**src/rtl/pipe_mdu.sv**
```systemverilog
// Iterative multiply/divide unit with HI/LO result registers for an in-order pipeline.
// It uses a shift-add multiply and a restoring divide, one bit per cycle, then one sign-fix cycle.
module pipe_mdu #(
    parameter int unsigned WIDTH = 32
) (
    input  logic             clk,
    input  logic             rst,
    input  logic             start,
    input  logic [2:0]       op,
    input  logic [WIDTH-1:0] inp1,
    input  logic [WIDTH-1:0] inp2,
    input  logic             flush,
    output logic             busy,
    output logic             done,
    output logic             divZero,
    output logic [WIDTH-1:0] hi,
    output logic [WIDTH-1:0] lo
);
    localparam int unsigned CW = $clog2(WIDTH);

    typedef enum logic [1:0] {IDLE, MUL, DIV, FIX} state_t;

    state_t           r_state, w_state_next;
    logic [CW-1:0]    r_cnt;
    logic [WIDTH-1:0] r_a, r_rem, r_quo, r_hi, r_lo;
    logic             r_is_div, r_neg_q, r_neg_r, r_dz, r_done, r_div_zero;

    logic               w_accept, w_a_neg, w_b_neg, w_ge;
    logic [WIDTH-1:0]   w_a_mag, w_b_mag, w_diff, w_quo_fix, w_rem_fix;
    logic [WIDTH:0]     w_sum, w_shift;
    logic [2*WIDTH-1:0] w_prod, w_prod_fix;

    assign w_accept = start && !flush && (r_state == IDLE);

    // op[0] set means the unsigned variant, so operands are taken raw
    assign w_a_neg = !op[0] && inp1[WIDTH-1];
    assign w_b_neg = !op[0] && inp2[WIDTH-1];
    assign w_a_mag = w_a_neg ? -inp1 : inp1;
    assign w_b_mag = w_b_neg ? -inp2 : inp2;

    // Multiply: {r_rem, r_quo} is the product register, multiplier consumed from r_quo[0]
    assign w_sum = {1'b0, r_rem} + {1'b0, r_a & {WIDTH{r_quo[0]}}};

    // Divide: r_rem is the partial remainder, dividend bits shift out of r_quo
    assign w_shift = {r_rem, r_quo[WIDTH-1]};
    assign w_ge    = w_shift >= {1'b0, r_a};
    assign w_diff  = w_shift[WIDTH-1:0] - r_a;

    assign w_prod     = {r_rem, r_quo};
    assign w_prod_fix = r_neg_q ? -w_prod : w_prod;
    assign w_quo_fix  = r_dz ? {WIDTH{1'b1}} : (r_neg_q ? -r_quo : r_quo);
    assign w_rem_fix  = r_neg_r ? -r_rem : r_rem;

    always_comb begin
        w_state_next = r_state;
        case (r_state)
            IDLE: begin
                if (w_accept && !op[2]) begin
                    w_state_next = op[1] ? DIV : MUL;
                end
            end
            MUL, DIV: begin
                if (flush) begin
                    w_state_next = IDLE;
                end else if (r_cnt == '0) begin
                    w_state_next = FIX;
                end
            end
            FIX:     w_state_next = IDLE;
            default: w_state_next = IDLE;
        endcase
    end

    always_ff @(posedge clk) begin
        if (rst) begin
            r_state    <= IDLE;
            r_cnt      <= '0;
            r_a        <= '0;
            r_rem      <= '0;
            r_quo      <= '0;
            r_hi       <= '0;
            r_lo       <= '0;
            r_is_div   <= 1'b0;
            r_neg_q    <= 1'b0;
            r_neg_r    <= 1'b0;
            r_dz       <= 1'b0;
            r_done     <= 1'b0;
            r_div_zero <= 1'b0;
        end else begin
            r_state    <= w_state_next;
            r_done     <= 1'b0;
            r_div_zero <= 1'b0;
            case (r_state)
                IDLE: begin
                    if (w_accept) begin
                        if (op == 3'b100) begin
                            r_hi <= inp1;
                        end else if (op == 3'b101) begin
                            r_lo <= inp1;
                        end else if (!op[2]) begin
                            r_a      <= w_b_mag;
                            r_quo    <= w_a_mag;
                            r_rem    <= '0;
                            r_cnt    <= CW'(WIDTH - 1);
                            r_is_div <= op[1];
                            r_neg_q  <= w_a_neg ^ w_b_neg;
                            r_neg_r  <= w_a_neg;
                            r_dz     <= op[1] && (inp2 == '0);
                        end
                    end
                end
                MUL: begin
                    if (!flush) begin
                        {r_rem, r_quo} <= {w_sum, r_quo[WIDTH-1:1]};
                        if (r_cnt != '0) r_cnt <= r_cnt - 1'b1;
                    end
                end
                DIV: begin
                    if (!flush) begin
                        r_rem <= w_ge ? w_diff : w_shift[WIDTH-1:0];
                        r_quo <= {r_quo[WIDTH-2:0], w_ge};
                        if (r_cnt != '0) r_cnt <= r_cnt - 1'b1;
                    end
                end
                FIX: begin
                    if (!flush) begin
                        r_done     <= 1'b1;
                        r_div_zero <= r_dz;
                        if (r_is_div) begin
                            r_hi <= w_rem_fix;
                            r_lo <= w_quo_fix;
                        end else begin
                            {r_hi, r_lo} <= w_prod_fix;
                        end
                    end
                end
                default: ;
            endcase
        end
    end

    assign busy    = (r_state != IDLE);
    assign done    = r_done;
    assign divZero = r_div_zero;
    assign hi      = r_hi;
    assign lo      = r_lo;
endmodule

```
**config.mk**
```make
export PLATFORM = ihp-sg13g2
export DESIGN_NAME = pipe_mdu
export DESIGN_NICKNAME = d
export VERILOG_FILES = /design/src/rtl/pipe_mdu.sv
export SDC_FILE = /design/constraint.sdc
export NUM_CORES = 1
export LEC_CHECK = 0
export ABC_AREA = 1
export BUFFER_PORTS_ARGS = -buffer_cell sg13g2_buf_2
export CAP_MARGIN = 20
export CORE_MARGIN = 22
export CORE_UTILIZATION = 62
export DETAILED_ROUTE_END_ITERATION = 10
export PLACE_DENSITY = 0.89
export SYNTH_ARGS = -nofsm -noshare
export SYNTH_HDL_FRONTEND = slang
export SYNTH_SLANG_ARGS = --single-unit
```
**constraint.sdc**
```tcl
create_clock -name clk -period 3.99 [get_ports clk]
set_input_delay 0 -clock clk [delete_from_list [all_inputs] [get_ports clk]]
set_output_delay 0 -clock clk [all_outputs]
set_load 0.005 [all_outputs]
```
### After elaboration in Yosys (flattened, before gate mapping)

Cells that the tools add are included.

* register bits after elaboration: 173
* input port bits: 71
* output and inout port bits: 67
* word-level logic and storage cells: 117

* $add $sub $neg: 8
* magnitude comparators: 1
* eq/ne operators: 18
* mux-type cells: 45
* bitwise gates (word level): 6
* reductions and logical operators: 26

Operators with widths (number)
* $mux 32: 27
* $pmux 32 s3: 2
* $neg 32->32: 4
* $pmux 32 s2: 2
* $mux 64: 1
* $neg 64->64: 1
* $add 32x32->33: 1
* $ge 33x32->1: 1
* $and 32x32->32: 1
* $logic_not 32->1: 1
* $sub 32x32->32: 1
* $mux 5: 6
* $ne 2x2->1 const B: 8
* $reduce_and 7->1: 2
* $pmux 5 s2: 1
* $reduce_and 5->1: 2
* $mux 2: 4
* $ne 2x1->1 const B: 4
* $eq 3x3->1 const B: 2
* $logic_and 1x1->1: 6
* $pmux 2 s3: 1
* $reduce_bool 2->1: 3
* $logic_not 5->1: 1
* $reduce_bool 5->1: 1
* other kinds (14): 21

### Depth between registers and ports, before layout

Gate-level depths: netlist (run 1).

* depth after elaboration: 8
* mapped depth: 44
* gate-level depth less buffers: 42

### Least setup slack after synthesis (run 1)

OpenSTA, ideal clock, no wires.

* kind: reg-to-reg
* from: register r_quo[1]
* to: register r_hi[30], in the netlist hi[30]
* setup time: 0.124 ns
* data arrival time: 3.035 ns
* data required time: 3.866 ns
* setup slack: 0.832 ns
* stages on the path, launching flop included: 38
* cell sequence: dfrbpq_1 -> buf_16 -> inv_8 -> nand4_1 -> nor2_2 -> nand2_2 -> nor2_2 -> nand3_1 -> nor2_2 -> nand2_2 -> nor2_2 -> nand2_2 -> nor3_2 -> nand2_2 -> nor2_2 -> nand2_2 -> nor3_2 -> nand2_2 -> (+2 left out) -> nor3_2 -> nand2_2 -> nor2_2 -> nand2_2 -> nor3_2 -> nand2_2 -> o21ai_1 -> buf_8 -> inv_8 -> a21oi_2 -> nand2_1 -> a21oi_2 -> nand2_2 -> a21o_1 -> inv_2 -> a21oi_1 -> nand3b_1 -> a21oi_1

* longest elaborated chain between the ends: 5

Ends and longest elaborated chain
* from (decl): RTL line 25 `logic [WIDTH-1:0] r_a, r_rem, r_quo, r_hi, r_lo;`
* from (signal assigned): RTL line 102 `r_quo <= w_a_mag;`
* from (signal assigned): RTL line 114 `{r_rem, r_quo} <= {w_sum, r_quo[WIDTH-1:1]};`
* from (signal assigned): RTL line 121 `r_quo <= {r_quo[WIDTH-2:0], w_ge};`
* $neg 64->64: RTL line 50 `assign w_prod_fix = r_neg_q ? -w_prod : w_prod;`
* $mux 64: RTL line 50
* $mux 32: RTL line 129 `if (r_is_div) begin`
* $mux 32: RTL line 126 `if (!flush) begin`
* $pmux 32 s2: RTL line 93 `case (r_state)`
* to (signal assigned): RTL line 97 `r_hi <= inp1;`
* to (signal assigned): RTL line 130 `r_hi <= w_rem_fix;`
* to (signal assigned): RTL line 133 `{r_hi, r_lo} <= w_prod_fix;`
* to (decl): RTL line 25

No other way between the ends. The select of a mux whose other input is x is not followed.
A chain may end at the register's enable or synchronous reset.

### Worst setup path after layout (run 1)

* from: input inp2[0]
* to: register r_a[8]

* longest elaborated chain between the ends: 2

Ends and longest elaborated chain
* from (decl): RTL line 11 `input logic [WIDTH-1:0] inp2,`
* $neg 32->32: RTL line 39 `assign w_b_mag = w_b_neg ? -inp2 : inp2;`
* $mux 32: RTL line 39
* to (signal assigned): RTL line 101 `r_a <= w_b_mag;`
* to (decl): RTL line 25

No other way between the ends.

==> results by group, run 1 <==
Yosys
  – Warnings, synthesis: 1
  – Avg Inst Size Synth: 12.5 µm²
  – Post-synth design cell area: 0.0266 mm²
  – Gate count of the mapped netlist: 2133
  – Sequential fraction of the synthesis area: 31.9%
  – Leading cell types by total area after synthesis: sg13g2_dfrbpq_1, sg13g2_a21oi_1, sg13g2_o21ai_1
  – Flop and latch count out of synthesis: 173
  – Synth top area share: 31.9%
  – Top cell type by total area after synthesis: sg13g2_dfrbpq_1
  – Number of distinct library cells after synthesis: 39

Floorplanning
  – Floorplan Core Area: 0.0422 mm²
  – Well-tap cell count: 0
  – Height of the die: 251 µm
  – Number of rows created at floorplan: 54
  – Initial core utilization: 63.0%
  – Number of placed I/O pins: 138
  – Floorplan die width: 251 µm
  – Area of the die: 0.0631 mm²

Clocking
  – H-tree depth: 5
  – Clock Root Buffer: sg13g2_buf_8
  – Max clock buf depth: 3
  – Sink Count: 173
  – TritonCTS clock tree: built
  – Number of clock buffers inserted by TritonCTS: 49
  – Source-to-sink clock delay at the later pin of the worst-skew pair: 0.38 ns
  – Clock transition at path regs: 0.03 ns

Route
  – Post-route Metal2 wirelength: 32.1 mm
  – Count of TritonRoute iterations in the first routing pass: 5
  – Total length of routed Metal4 wires: 8.59 mm
  – Number of remaining DRC errors: 0
  – Total via count in the routed design: 17200
  – Initial detailed-routing violation count: 1945
  – Total Wirelength: 70.2 mm
  – WL Metal3: 29.2 mm
  – Via count normalized by instance count: 6.52
  – Number of nets still failing antenna checks after routing: 0
  – Routed wire length per instance: 26.7 µm

Worst setup path
  – Cell with the biggest individual delay on the critical path: sg13g2_dlygate4sd3_1
  – Type of element launching the critical path: primary input
  – R2R Path End: hi[20]
  – WP data required: 4.24 ns
  – Startpoint of the most critical register-to-register path: r_quo[0]
  – Largest driver fanout on the critical path: 3
  – Element type at the critical path end: flip-flop
  – Most used cell along the critical path: sg13g2_buf_1
  – Flop-to-flop setup slack: 0.06 ns
  – CP Class: in2reg
  – Arr. time, crit path: 4.29 ns
  – Depth of the most critical reg-to-reg path: 33
  – Peak per-stage delay on the critical path: 0.38 ns

STA
  – Pins over their fanout limit: 1
  – Period utilisation layout: 101%
  – Post-layout worst setup margin: -0.0506 ns
  – FMAX: 247 MHz
  – Transition at the pin with the smallest max-transition slack: 0.494 ns
  – Worst-case clock skew: 0.0160 ns
  – Number of failing setup endpoints in the final timing report: 1
  – Worst hold-check slack: 0.0536 ns
  – Final Hold Violating Endpoints: 0
  – Number of slew-limit violations in the final report: 0
  – Remaining max-slew budget at the tightest pin: 80.3%
  – Shortest clock period the worst path allows after layout: 4.04 ns

Power and ir drop
  – Maximum resistive drop on vdd: 0.00432 V
  – Static leakage power: 874 nW
  – Power consumption: 9.54 mW
  – PD cells: 302 mW/mm²

Job
  – Number of max-cap violations: 0

Final layout
  – Number of antenna repair diodes: 0
  – Post-route cell area: 0.0316 mm²
  – Post-layout net count: 2694
  – Growth of design area from synthesis to finish: 19.0%
  – Fraction of layout instances using a drive strength above 1: 10.4%

Place
  – Placement-stage cell area: 0.0279 mm²
  – Total of buffers placed on input and output ports: 137
  – Total half-perimeter wirelength after legalization and detailed placement: 50.9 mm
  – Final GP Congestion: 0.541

Min path
  – Hold Path Sink: r_is_div
  – Worst hold path depth: 7
  – Type of the tightest min-delay check: in2reg
  – Hold wc startpoint: start

Global route
  – Number of antenna violations at the first check in global routing: 0
  – Maximum number of pins on one net before global-route repair: 17
  – First-pass GRT wire length: 103 mm
  – Via count of the first global-routing pass: 15400
  – Gr usage total: 13.9%
  – Remaining Overflow, GRT: 0

Status
  – Status: finished with violations
  – Failing checks: fanout limit, setup timing
==> critical path: cells and delay by family <==
| family | cells | cell delay, ns |
|---|---|---|
| buf+inv | 44 | 3.58 |
| simple gates | 3 | 0.45 |
| compound gates | 2 | 0.15 |
| xor+xnor | 1 | 0.12 |
==> cells by family after synthesis <==
kind of cell	count (synthesis)	share of synthesized area, %
buf+inv	392	13.0
compound gates	685	24.8
simple gates	781	24.8
xor+xnor	101	5.51
other cells	1	0.0273
flops	173	31.9
==> layer usage <==
| layer | share of wire [%] | track usage, % | up-vias |
|---|---|---|---|
| Metal3 | 42 | 20.9 | 1327 |
| Metal2 | 46 | 34.8 | 7701 |
| Metal1 | - | - | 8104 |
| Metal5 | 0.46 | 0 | - |
| Metal4 | 12 | 1.48 | 51 |
==> worst max path at each step <==
| stage | start | end | slack, ns | depth (start not counted) |
|---|---|---|---|---|
| finish | inp2[0] | r_a[8] | -0.05 | 50 |
| detailed placement | r_quo[0] | hi[31] | 0.24 | 34 |
| global route | r_quo[0] | hi[26] | -0.21 | 36 |
| global placement | r_quo[0] | hi[31] | 0.45 | 34 |
| CTS | r_quo[0] | hi[31] | 0.15 | 34 |
| floorplan | r_quo[1] | hi[30] | 0.83 | 37 |
==> Yosys cell counts, drive strengths merged <==
library cell  number
nor4              12
dfrbpq           173
nand3            123
buf              215
xor2              22
and2               5
and3               2
dlygate4sd2        1
a22oi             15
nand2b            52
nor2b             44
nand3b            24
nand4              8
inv              176
nor3              54
a21o               6
or2                3
a21oi            356
xnor2             79
o21ai            255
nand2            281
tiehi              1
a221oi            53
nor2             173
==> metrics by stage <==
step | setup slack, ns | util, % | std cells | setup TNS [ns]
after CTS | 0.152 | 73.2 | 2543 | 0
after detailed placement | 0.241 | 66.0 | 2392 | 0
after global routing | -0.205 | 74.9 | 2634 | -2.22
final | -0.0506 | 74.9 | 2634 | -0.0506
after floorplan | 0.832 | - | 2305 | 0
after global placement | 0.448 | 66.0 | 2392 | 0
==> flip-flops by register name (all words and copies together) (netlist names), 2 cells and up <==
| register | count |
|---|---|
| r_rem | 32 |
| r_cnt | 5 |
| r_a | 32 |
| hi | 32 |
| r_quo | 32 |
| lo | 32 |
| r_state | 2 |
==> cell usage in the layout (no fill, tap or decap), drive strengths merged, types with 22 or more instances in the layout <==
master / n
tiehi: 173
dfrbpq: 173
o21ai: 255
xor2: 22
buf: 444
nand2: 281
nor2b: 44
nand3: 123
inv: 189
xnor2: 79
a221oi: 53
dlygate4sd3: 88
nand2b: 52
nor3: 54
nand3b: 24
nor2: 173
a21oi: 356
==> area by class of cell <==
| cell class | instances | area, µm² |
|---|---|---|
| Multi-Input combinational cell | 1567 | 14700 |
| Fill cell | 1892 | 10600 |
| Sequential cell | 173 | 8480 |
| Timing Repair Buffer | 483 | 4590 |
| Clock buffer | 49 | 1500 |
| Tie cell | 173 | 1260 |
| Inverter | 176 | 1040 |
| Clock inverter | 13 | 70.8 |
==> power breakdown <==
| part | internal [mW] | total, mW | switching (mW) |
|---|---|---|---|
| logic | 1.52 | 4.32 | 2.79 |
| registers | 3.01 | 3.41 | 0.400 |
| clock network | 1.20 | 1.82 | 0.617 |
| total | 5.73 | 9.54 | 3.81 |
==> timing repair <==
action	in CTS	in global routing
resized for setup	0	18
setup buffers	0	92
endpoints found under the setup margin	0	54
endpoints found under the hold margin	137	0
hold buffers	89	0
No activity file was read; power rests on OpenSTA's default activity.
==> run 2, diff against run 1 <==
--- a/config.mk
+++ b/config.mk
@@ -15,3 +15,4 @@
 export SYNTH_ARGS = -nofsm -noshare
 export SYNTH_HDL_FRONTEND = slang
 export SYNTH_SLANG_ARGS = --single-unit
+export TNS_END_PERCENT = 50
==> constraint.sdc (replaced) <==
create_clock -name clk -period 3.99 [get_ports clk]
set_input_delay 0.399 -clock clk [delete_from_list [all_inputs] [get_ports clk]]
set_output_delay 0.399 -clock clk [all_outputs]
set_load 0.005 [all_outputs]
==> results by group, run 2 (synthesis gave the netlist of run 1 again) <==
Status
  – Status: finished with violations
  – Failing checks: fanout limit

Route
  – Number of nets still failing antenna checks after routing: 0 (unchanged)
  – Total length of routed Metal4 wires: 6.52 mm (-24%)
  – Highest metal used: Metal5
  – Routed wire length per instance: 26.0 µm (-2.4%)
  – Number of remaining DRC errors: 0 (unchanged)
  – Initial detailed-routing violation count: 1294 (-33%)
  – Total via count in the routed design: 16100 (-6.3%)
  – Post-route Metal2 wirelength: 30.0 mm (-6.5%)
  – Total Wirelength: 64.2 mm (-8.5%)
  – Via count normalized by instance count: 6.53 (about the same)
  – WL Metal3: 27.6 mm (-5.7%)
  – Count of TritonRoute iterations in the first routing pass: 5 (unchanged)

Power and ir drop
  – PD cells: 318 mW/mm² (+5.5%)
  – Static leakage power: 942 nW (+7.8%)
  – Maximum resistive drop on vdd: 0.00963 V (+120%)
  – Power consumption: 9.43 mW (-1.2%)

Global route
  – Number of antenna violations at the first check in global routing: 0 (unchanged)
  – First-pass GRT wire length: 99.1 mm (-4.2%)
  – Gr usage total: 13.3% (-0.60 points)
  – Via count of the first global-routing pass: 15100 (-2.3%)
  – Maximum number of pins on one net before global-route repair: 17 (unchanged)
  – Remaining Overflow, GRT: 0 (unchanged)

Floorplanning
  – Number of placed I/O pins: 138 (unchanged)
  – Area of the die: 0.0631 mm² (unchanged)
  – Well-tap cell count: 0 (unchanged)
  – Floorplan die width: 251 µm (unchanged)
  – Floorplan Core Area: 0.0422 mm² (unchanged)
  – Number of rows created at floorplan: 54 (unchanged)
  – Initial core utilization: 63.0% (unchanged)
  – Height of the die: 251 µm (unchanged)

Worst setup path
  – Type of element launching the critical path: flip-flop
  – Largest driver fanout on the critical path: 6 (+3)
  – WP data required: 4.24 ns (about the same)
  – Element type at the critical path end: flip-flop
  – Startpoint of the most critical register-to-register path: r_quo[0]
  – CP Class: reg2reg
  – Depth of the most critical reg-to-reg path: 33 (unchanged)
  – Flop-to-flop setup slack: 0.25 ns (+0.19 ns)
  – Most used cell along the critical path: sg13g2_nand2_2
  – Arr. time, crit path: 3.99 ns (-0.30 ns)
  – R2R Path End: hi[20]
  – Endpoint of the most critical setup path: hi[20]
  – Cell with the biggest individual delay on the critical path: sg13g2_dfrbpq_2
  – Peak per-stage delay on the critical path: 0.24 ns (-0.14 ns)
  – Critical path launch point: r_quo[0]

Place
  – Total half-perimeter wirelength after legalization and detailed placement: 50.5 mm (-0.87%)
  – Final GP Congestion: 0.538 (-0.65%)
  – Placement-stage cell area: 0.0279 mm² (about the same)
  – Number of cells in the design after placement: 2390 (-0.084%)
  – Total of buffers placed on input and output ports: 137 (unchanged)

Clocking
  – Clock Root Buffer: sg13g2_buf_8
  – Clock transition at path regs: 0.03 ns (about the same)
  – Max clock buf depth: 3 (unchanged)
  – Number of clock buffers inserted by TritonCTS: 49 (unchanged)
  – Sink Count: 173 (unchanged)
  – Source-to-sink clock delay at the later pin of the worst-skew pair: 0.38 ns (about the same)
  – TritonCTS clock tree: built
  – H-tree depth: 5 (unchanged)

STA
  – Number of failing setup endpoints in the final timing report: 0 (-1)
  – Period utilisation layout: 93.7% (-7.6 points)
  – Shortest clock period the worst path allows after layout: 3.74 ns (-0.302 ns)
  – Transition at the pin with the smallest max-transition slack: 0.440 ns (-0.0541 ns)
  – Total negative setup slack: 0 ns (+0.0506 ns)
  – Number of slew-limit violations in the final report: 0 (unchanged)
  – Worst-case clock skew: 0.0153 ns (-0.000731 ns)
  – RSZ-0062 raised after global routing: true
  – Final Hold Violating Endpoints: 0 (unchanged)
  – Remaining max-slew budget at the tightest pin: 82.5% (+2.2 points)
  – Pins over their fanout limit: 1 (unchanged)
  – FMAX: 267 MHz (+8.1%)

Final layout
  – Number of antenna repair diodes: 0 (unchanged)
  – Fin util: 70.2% (-4.8 points)
  – Post-route cell area: 0.0296 mm² (-6.3%)
  – Growth of design area from synthesis to finish: 11.4%
  – Post-layout net count: 2528 (-6.2%)
  – Highest-count cells in the layout ignoring fill and taps: sg13g2_a21oi_1, sg13g2_o21ai_1, sg13g2_nand2_1
  – Non-Filler Instances: 2468 (-6.3%)
  – Fraction of layout instances using a drive strength above 1: 11.2% (+0.78 points)
  – Most common library cell in the layout ignoring fill and taps: sg13g2_a21oi_1

Min path
  – Type of the tightest min-delay check: in2reg

Job
  – Number of max-cap violations: 0 (unchanged)
[run 2: what timing repair did]
item,4_1_cts,5_1_grt
setup buffers,0,16
hold buffers,0,0
setup endpoints to repair,0,49
resized for setup,0,22
[run 2: where the power goes]
part	switching, mW	total (mW)	internal, mW
Sequential	0.386	3.40	3.01
Clock	0.610	1.81	1.20
Combinational	2.74	4.22	1.48
Total	3.73	9.43	5.69
[run 2: worst min-delay path by stage]
stage                        start  endpoint  slack (ns)  depth (start not counted)
after floorplan               r_dz   divZero        0.27                          1
after global placement    r_cnt[4]  r_cnt[4]        0.29                          2
after detailed placement  r_cnt[4]  r_cnt[4]        0.30                          2
after CTS                      rst  r_cnt[4]        0.15                          2
after global routing           rst  r_cnt[4]        0.13                          2
final                          rst  r_cnt[4]        0.19                          2
[run 2: critical path, delay by kind of cell (launching register included)]
| kind | cells | cell delay, ns |
|---|---|---|
| AND/OR/NAND/NOR | 27 | 2.83 |
| flip-flops | 1 | 0.24 |
| AO/OA/AOI/OAI | 3 | 0.33 |
| buffers and inverters | 3 | 0.22 |
[run 2: final cells by class]
type	count	area, µm²
Timing Repair Buffer	317	2590
Inverter	176	1040
Clock inverter	13	70.8
Fill cell	2117	12600
Tie cell	173	1260
Clock buffer	49	1500
Multi-Input combinational cell	1567	14700
Sequential cell	173	8480
[run 2: through the flow]
| stage | worst slack [ns] | hold WS [ns] |
|---|---|---|
| floorplan | 0.685 | 0.270 |
| global placement | 0.249 | 0.295 |
| detailed placement | 0.0434 | 0.302 |
| CTS | 0.0959 | 0.150 |
| global route | -0.0692 | 0.134 |
| finish | 0.251 | 0.187 |
[run 2: routing by layer]
metal	vias to the layer above	GRT usage, %
Metal1	7775	-
Metal5	-	0
Metal4	27	1.10
Metal2	7268	33.0
Metal3	1037	20.5
==> run 3, diff against run 2 <==
--- a/config.mk
+++ b/config.mk
@@ -11,6 +11,7 @@
 export CORE_MARGIN = 22
 export CORE_UTILIZATION = 62
 export DETAILED_ROUTE_END_ITERATION = 10
+export MAX_ROUTING_LAYER = Metal4
 export PLACE_DENSITY = 0.89
 export SYNTH_ARGS = -nofsm -noshare
 export SYNTH_HDL_FRONTEND = slang
==> results by group, run 3 (synthesis gave the netlist of run 1 again) <==
Status
  – Status: finished with violations
  – Failing checks: fanout limit

STA
  – FMAX: 266 MHz (-0.38%)
  – Number of slew-limit violations in the final report: 0 (unchanged)
  – Final Hold Violating Endpoints: 0 (unchanged)
  – Pins over their fanout limit: 1 (unchanged)
  – Worst hold-check slack: 0.186 ns (-0.000310 ns)
  – Post-layout worst setup margin: 0.237 ns (-0.0144 ns)
  – Transition at the pin with the smallest max-transition slack: 0.451 ns (+0.0110 ns)
  – Remaining max-slew budget at the tightest pin: 82.0% (-0.44 points)
  – Total negative setup slack: 0 ns (unchanged)
  – RSZ-0062 raised after global routing: true
  – Shortest clock period the worst path allows after layout: 3.75 ns (+0.0144 ns)
  – Worst-case clock skew: 0.0202 ns (+0.00487 ns)
  – Number of failing setup endpoints in the final timing report: 0 (unchanged)
  – Period utilisation layout: 94.1% (+0.36 points)

Worst setup path
  – Startpoint of the most critical register-to-register path: r_quo[0]
  – Largest driver fanout on the critical path: 6 (unchanged)
  – Element type at the critical path end: flip-flop
  – CP Class: reg2reg
  – Type of element launching the critical path: flip-flop
  – Most used cell along the critical path: sg13g2_nand2_2
  – Arr. time, crit path: 4.00 ns (about the same)
  – Critical path launch point: r_quo[0]
  – Cell with the biggest individual delay on the critical path: sg13g2_dfrbpq_2
  – WP data required: 4.24 ns (about the same)
  – Peak per-stage delay on the critical path: 0.24 ns (about the same)

Route
  – Total Wirelength: 64.2 mm (about the same)
  – WL Metal3: 27.7 mm (+0.39%)
  – Number of remaining DRC errors: 0 (unchanged)
  – Via count normalized by instance count: 6.49 (-0.58%)
  – Total length of routed Metal4 wires: 6.41 mm (-1.7%)
  – Routed wire length per instance: 26.0 µm (about the same)
  – Initial detailed-routing violation count: 1350 (+4.3%)
  – Post-route Metal2 wirelength: 30.1 mm (+0.47%)
  – Number of nets still failing antenna checks after routing: 0 (unchanged)
  – Total via count in the routed design: 16000 (-0.66%)
  – Count of TritonRoute iterations in the first routing pass: 5 (unchanged)

Place
  – Placement-stage cell area: 0.0279 mm² (unchanged)
  – Total of buffers placed on input and output ports: 137 (unchanged)
  – Number of cells in the design after placement: 2390 (unchanged)
  – Total half-perimeter wirelength after legalization and detailed placement: 50.5 mm (unchanged)
  – Worst slack at placement: 0.0434 ns (unchanged)
  – Final GP Congestion: 0.669 (+24%)

Final layout
  – Post-route cell area: 0.0296 mm² (about the same)
  – Highest-count cells in the layout ignoring fill and taps: sg13g2_a21oi_1, sg13g2_o21ai_1, sg13g2_nand2_1
  – Number of antenna repair diodes: 0 (unchanged)
  – Fraction of layout instances using a drive strength above 1: 11.2% (about the same)
  – Non-Filler Instances: 2466 (-0.081%)
  – Most common library cell in the layout ignoring fill and taps: sg13g2_a21oi_1
  – Post-layout net count: 2526 (-0.079%)
  – Growth of design area from synthesis to finish: 11.3% (about the same)
  – Layout fillers: 2121 (+0.19%)
  – Fin util: 70.1% (about the same)

Power and ir drop
  – Static leakage power: 943 nW (about the same)
  – Maximum resistive drop on vdd: 0.00961 V (-0.21%)
  – Power consumption: 9.40 mW (-0.26%)
  – PD cells: 318 mW/mm² (-0.17%)

Floorplanning
  – Height of the die: 251 µm (unchanged)
  – Initial core utilization: 63.0% (unchanged)
  – Area of the die: 0.0631 mm² (unchanged)
  – Number of rows created at floorplan: 54 (unchanged)
  – Floorplan Core Area: 0.0422 mm² (unchanged)
  – Floorplan die width: 251 µm (unchanged)
  – Well-tap cell count: 0 (unchanged)
  – Number of placed I/O pins: 138 (unchanged)

Clocking
  – Number of clock buffers inserted by TritonCTS: 49 (unchanged)
  – Clock Root Buffer: sg13g2_buf_8
  – Source-to-sink clock delay at the later pin of the worst-skew pair: 0.39 ns (about the same)
  – Max clock buf depth: 3 (unchanged)
  – H-tree depth: 5 (unchanged)
  – Sink Count: 173 (unchanged)
  – Clock transition at path regs: 0.03 ns (about the same)
  – TritonCTS clock tree: built
  – Number of buffers inserted by hold repair at cts: 0 (unchanged)

Min path
  – Type of the tightest min-delay check: in2reg
  – Hold wc startpoint: rst

Global route
  – Number of antenna violations at the first check in global routing: 0 (unchanged)
  – Gr usage total: 18.4% (+5.1 points)
  – Remaining Overflow, GRT: 0 (unchanged)
  – First-pass GRT wire length: 99.3 mm (+0.28%)
  – Via count of the first global-routing pass: 15200 (+0.68%)
  – Maximum number of pins on one net before global-route repair: 17 (unchanged)

Job
  – Number of max-cap violations: 0 (unchanged)
[run 3: cell count changes in the layout (fill, tap and decap cells not counted)]
cell          change
sg13g2_buf_8      -1
sg13g2_buf_2      +1
sg13g2_buf_1      -2
[run 3: final timing paths]
kind | to | slack [ns] | cells past startpoint
worst min-delay path | r_cnt[4] | 0.19 | 2
worst max register to register | hi[20] | 0.24 | 33
worst max-delay path | hi[20] | 0.24 | 33
worst min register to register | r_cnt[4] | 0.31 | 2
[run 3: per-layer routing]
| metal | global-route usage, % | share of wire [%] | vias up |
|---|---|---|---|
| Metal1 | - | - | 7771 |
| Metal2 | 32.7 | 47 | 7194 |
| Metal3 | 20.5 | 43 | 1036 |
| Metal4 | 1.40 | 10 | 0 |
| Metal5 | - | 0 | - |
[run 3: power breakdown]
part | total [mW] | internal, mW | switching, mW
Combinational | 4.19 | 1.45 | 2.74
Clock | 1.81 | 1.20 | 0.613
Sequential | 3.40 | 3.01 | 0.389
Total | 9.40 | 5.66 | 3.74
[run 3: area by class of cell]
| type | instances | area, µm² | share of cell area, % |
|---|---|---|---|
| clock inverter | 13 | 70.8 | 0.239 |
| tie | 173 | 1260 | 4.24 |
| inverter | 176 | 1040 | 3.52 |
| multi-input combinational | 1567 | 14700 | 49.6 |
| timing repair buffer | 315 | 2560 | 8.66 |
| sequential | 173 | 8480 | 28.7 |
| clock buffer | 49 | 1500 | 5.08 |
[run 3: worst max-delay path: cells and delay by family, from the launching register on]
kind | cells | cell delay, ns
AOI/OAI and AO/OA | 3 | 0.34
buffers and inverters | 3 | 0.22
DFF | 1 | 0.24
and+or+nand+nor | 27 | 2.87
[run 3: timing repair]
item,CTS,global route
setup buffers,0,15
setup endpoints to repair,0,49
gates resized for setup,0,20
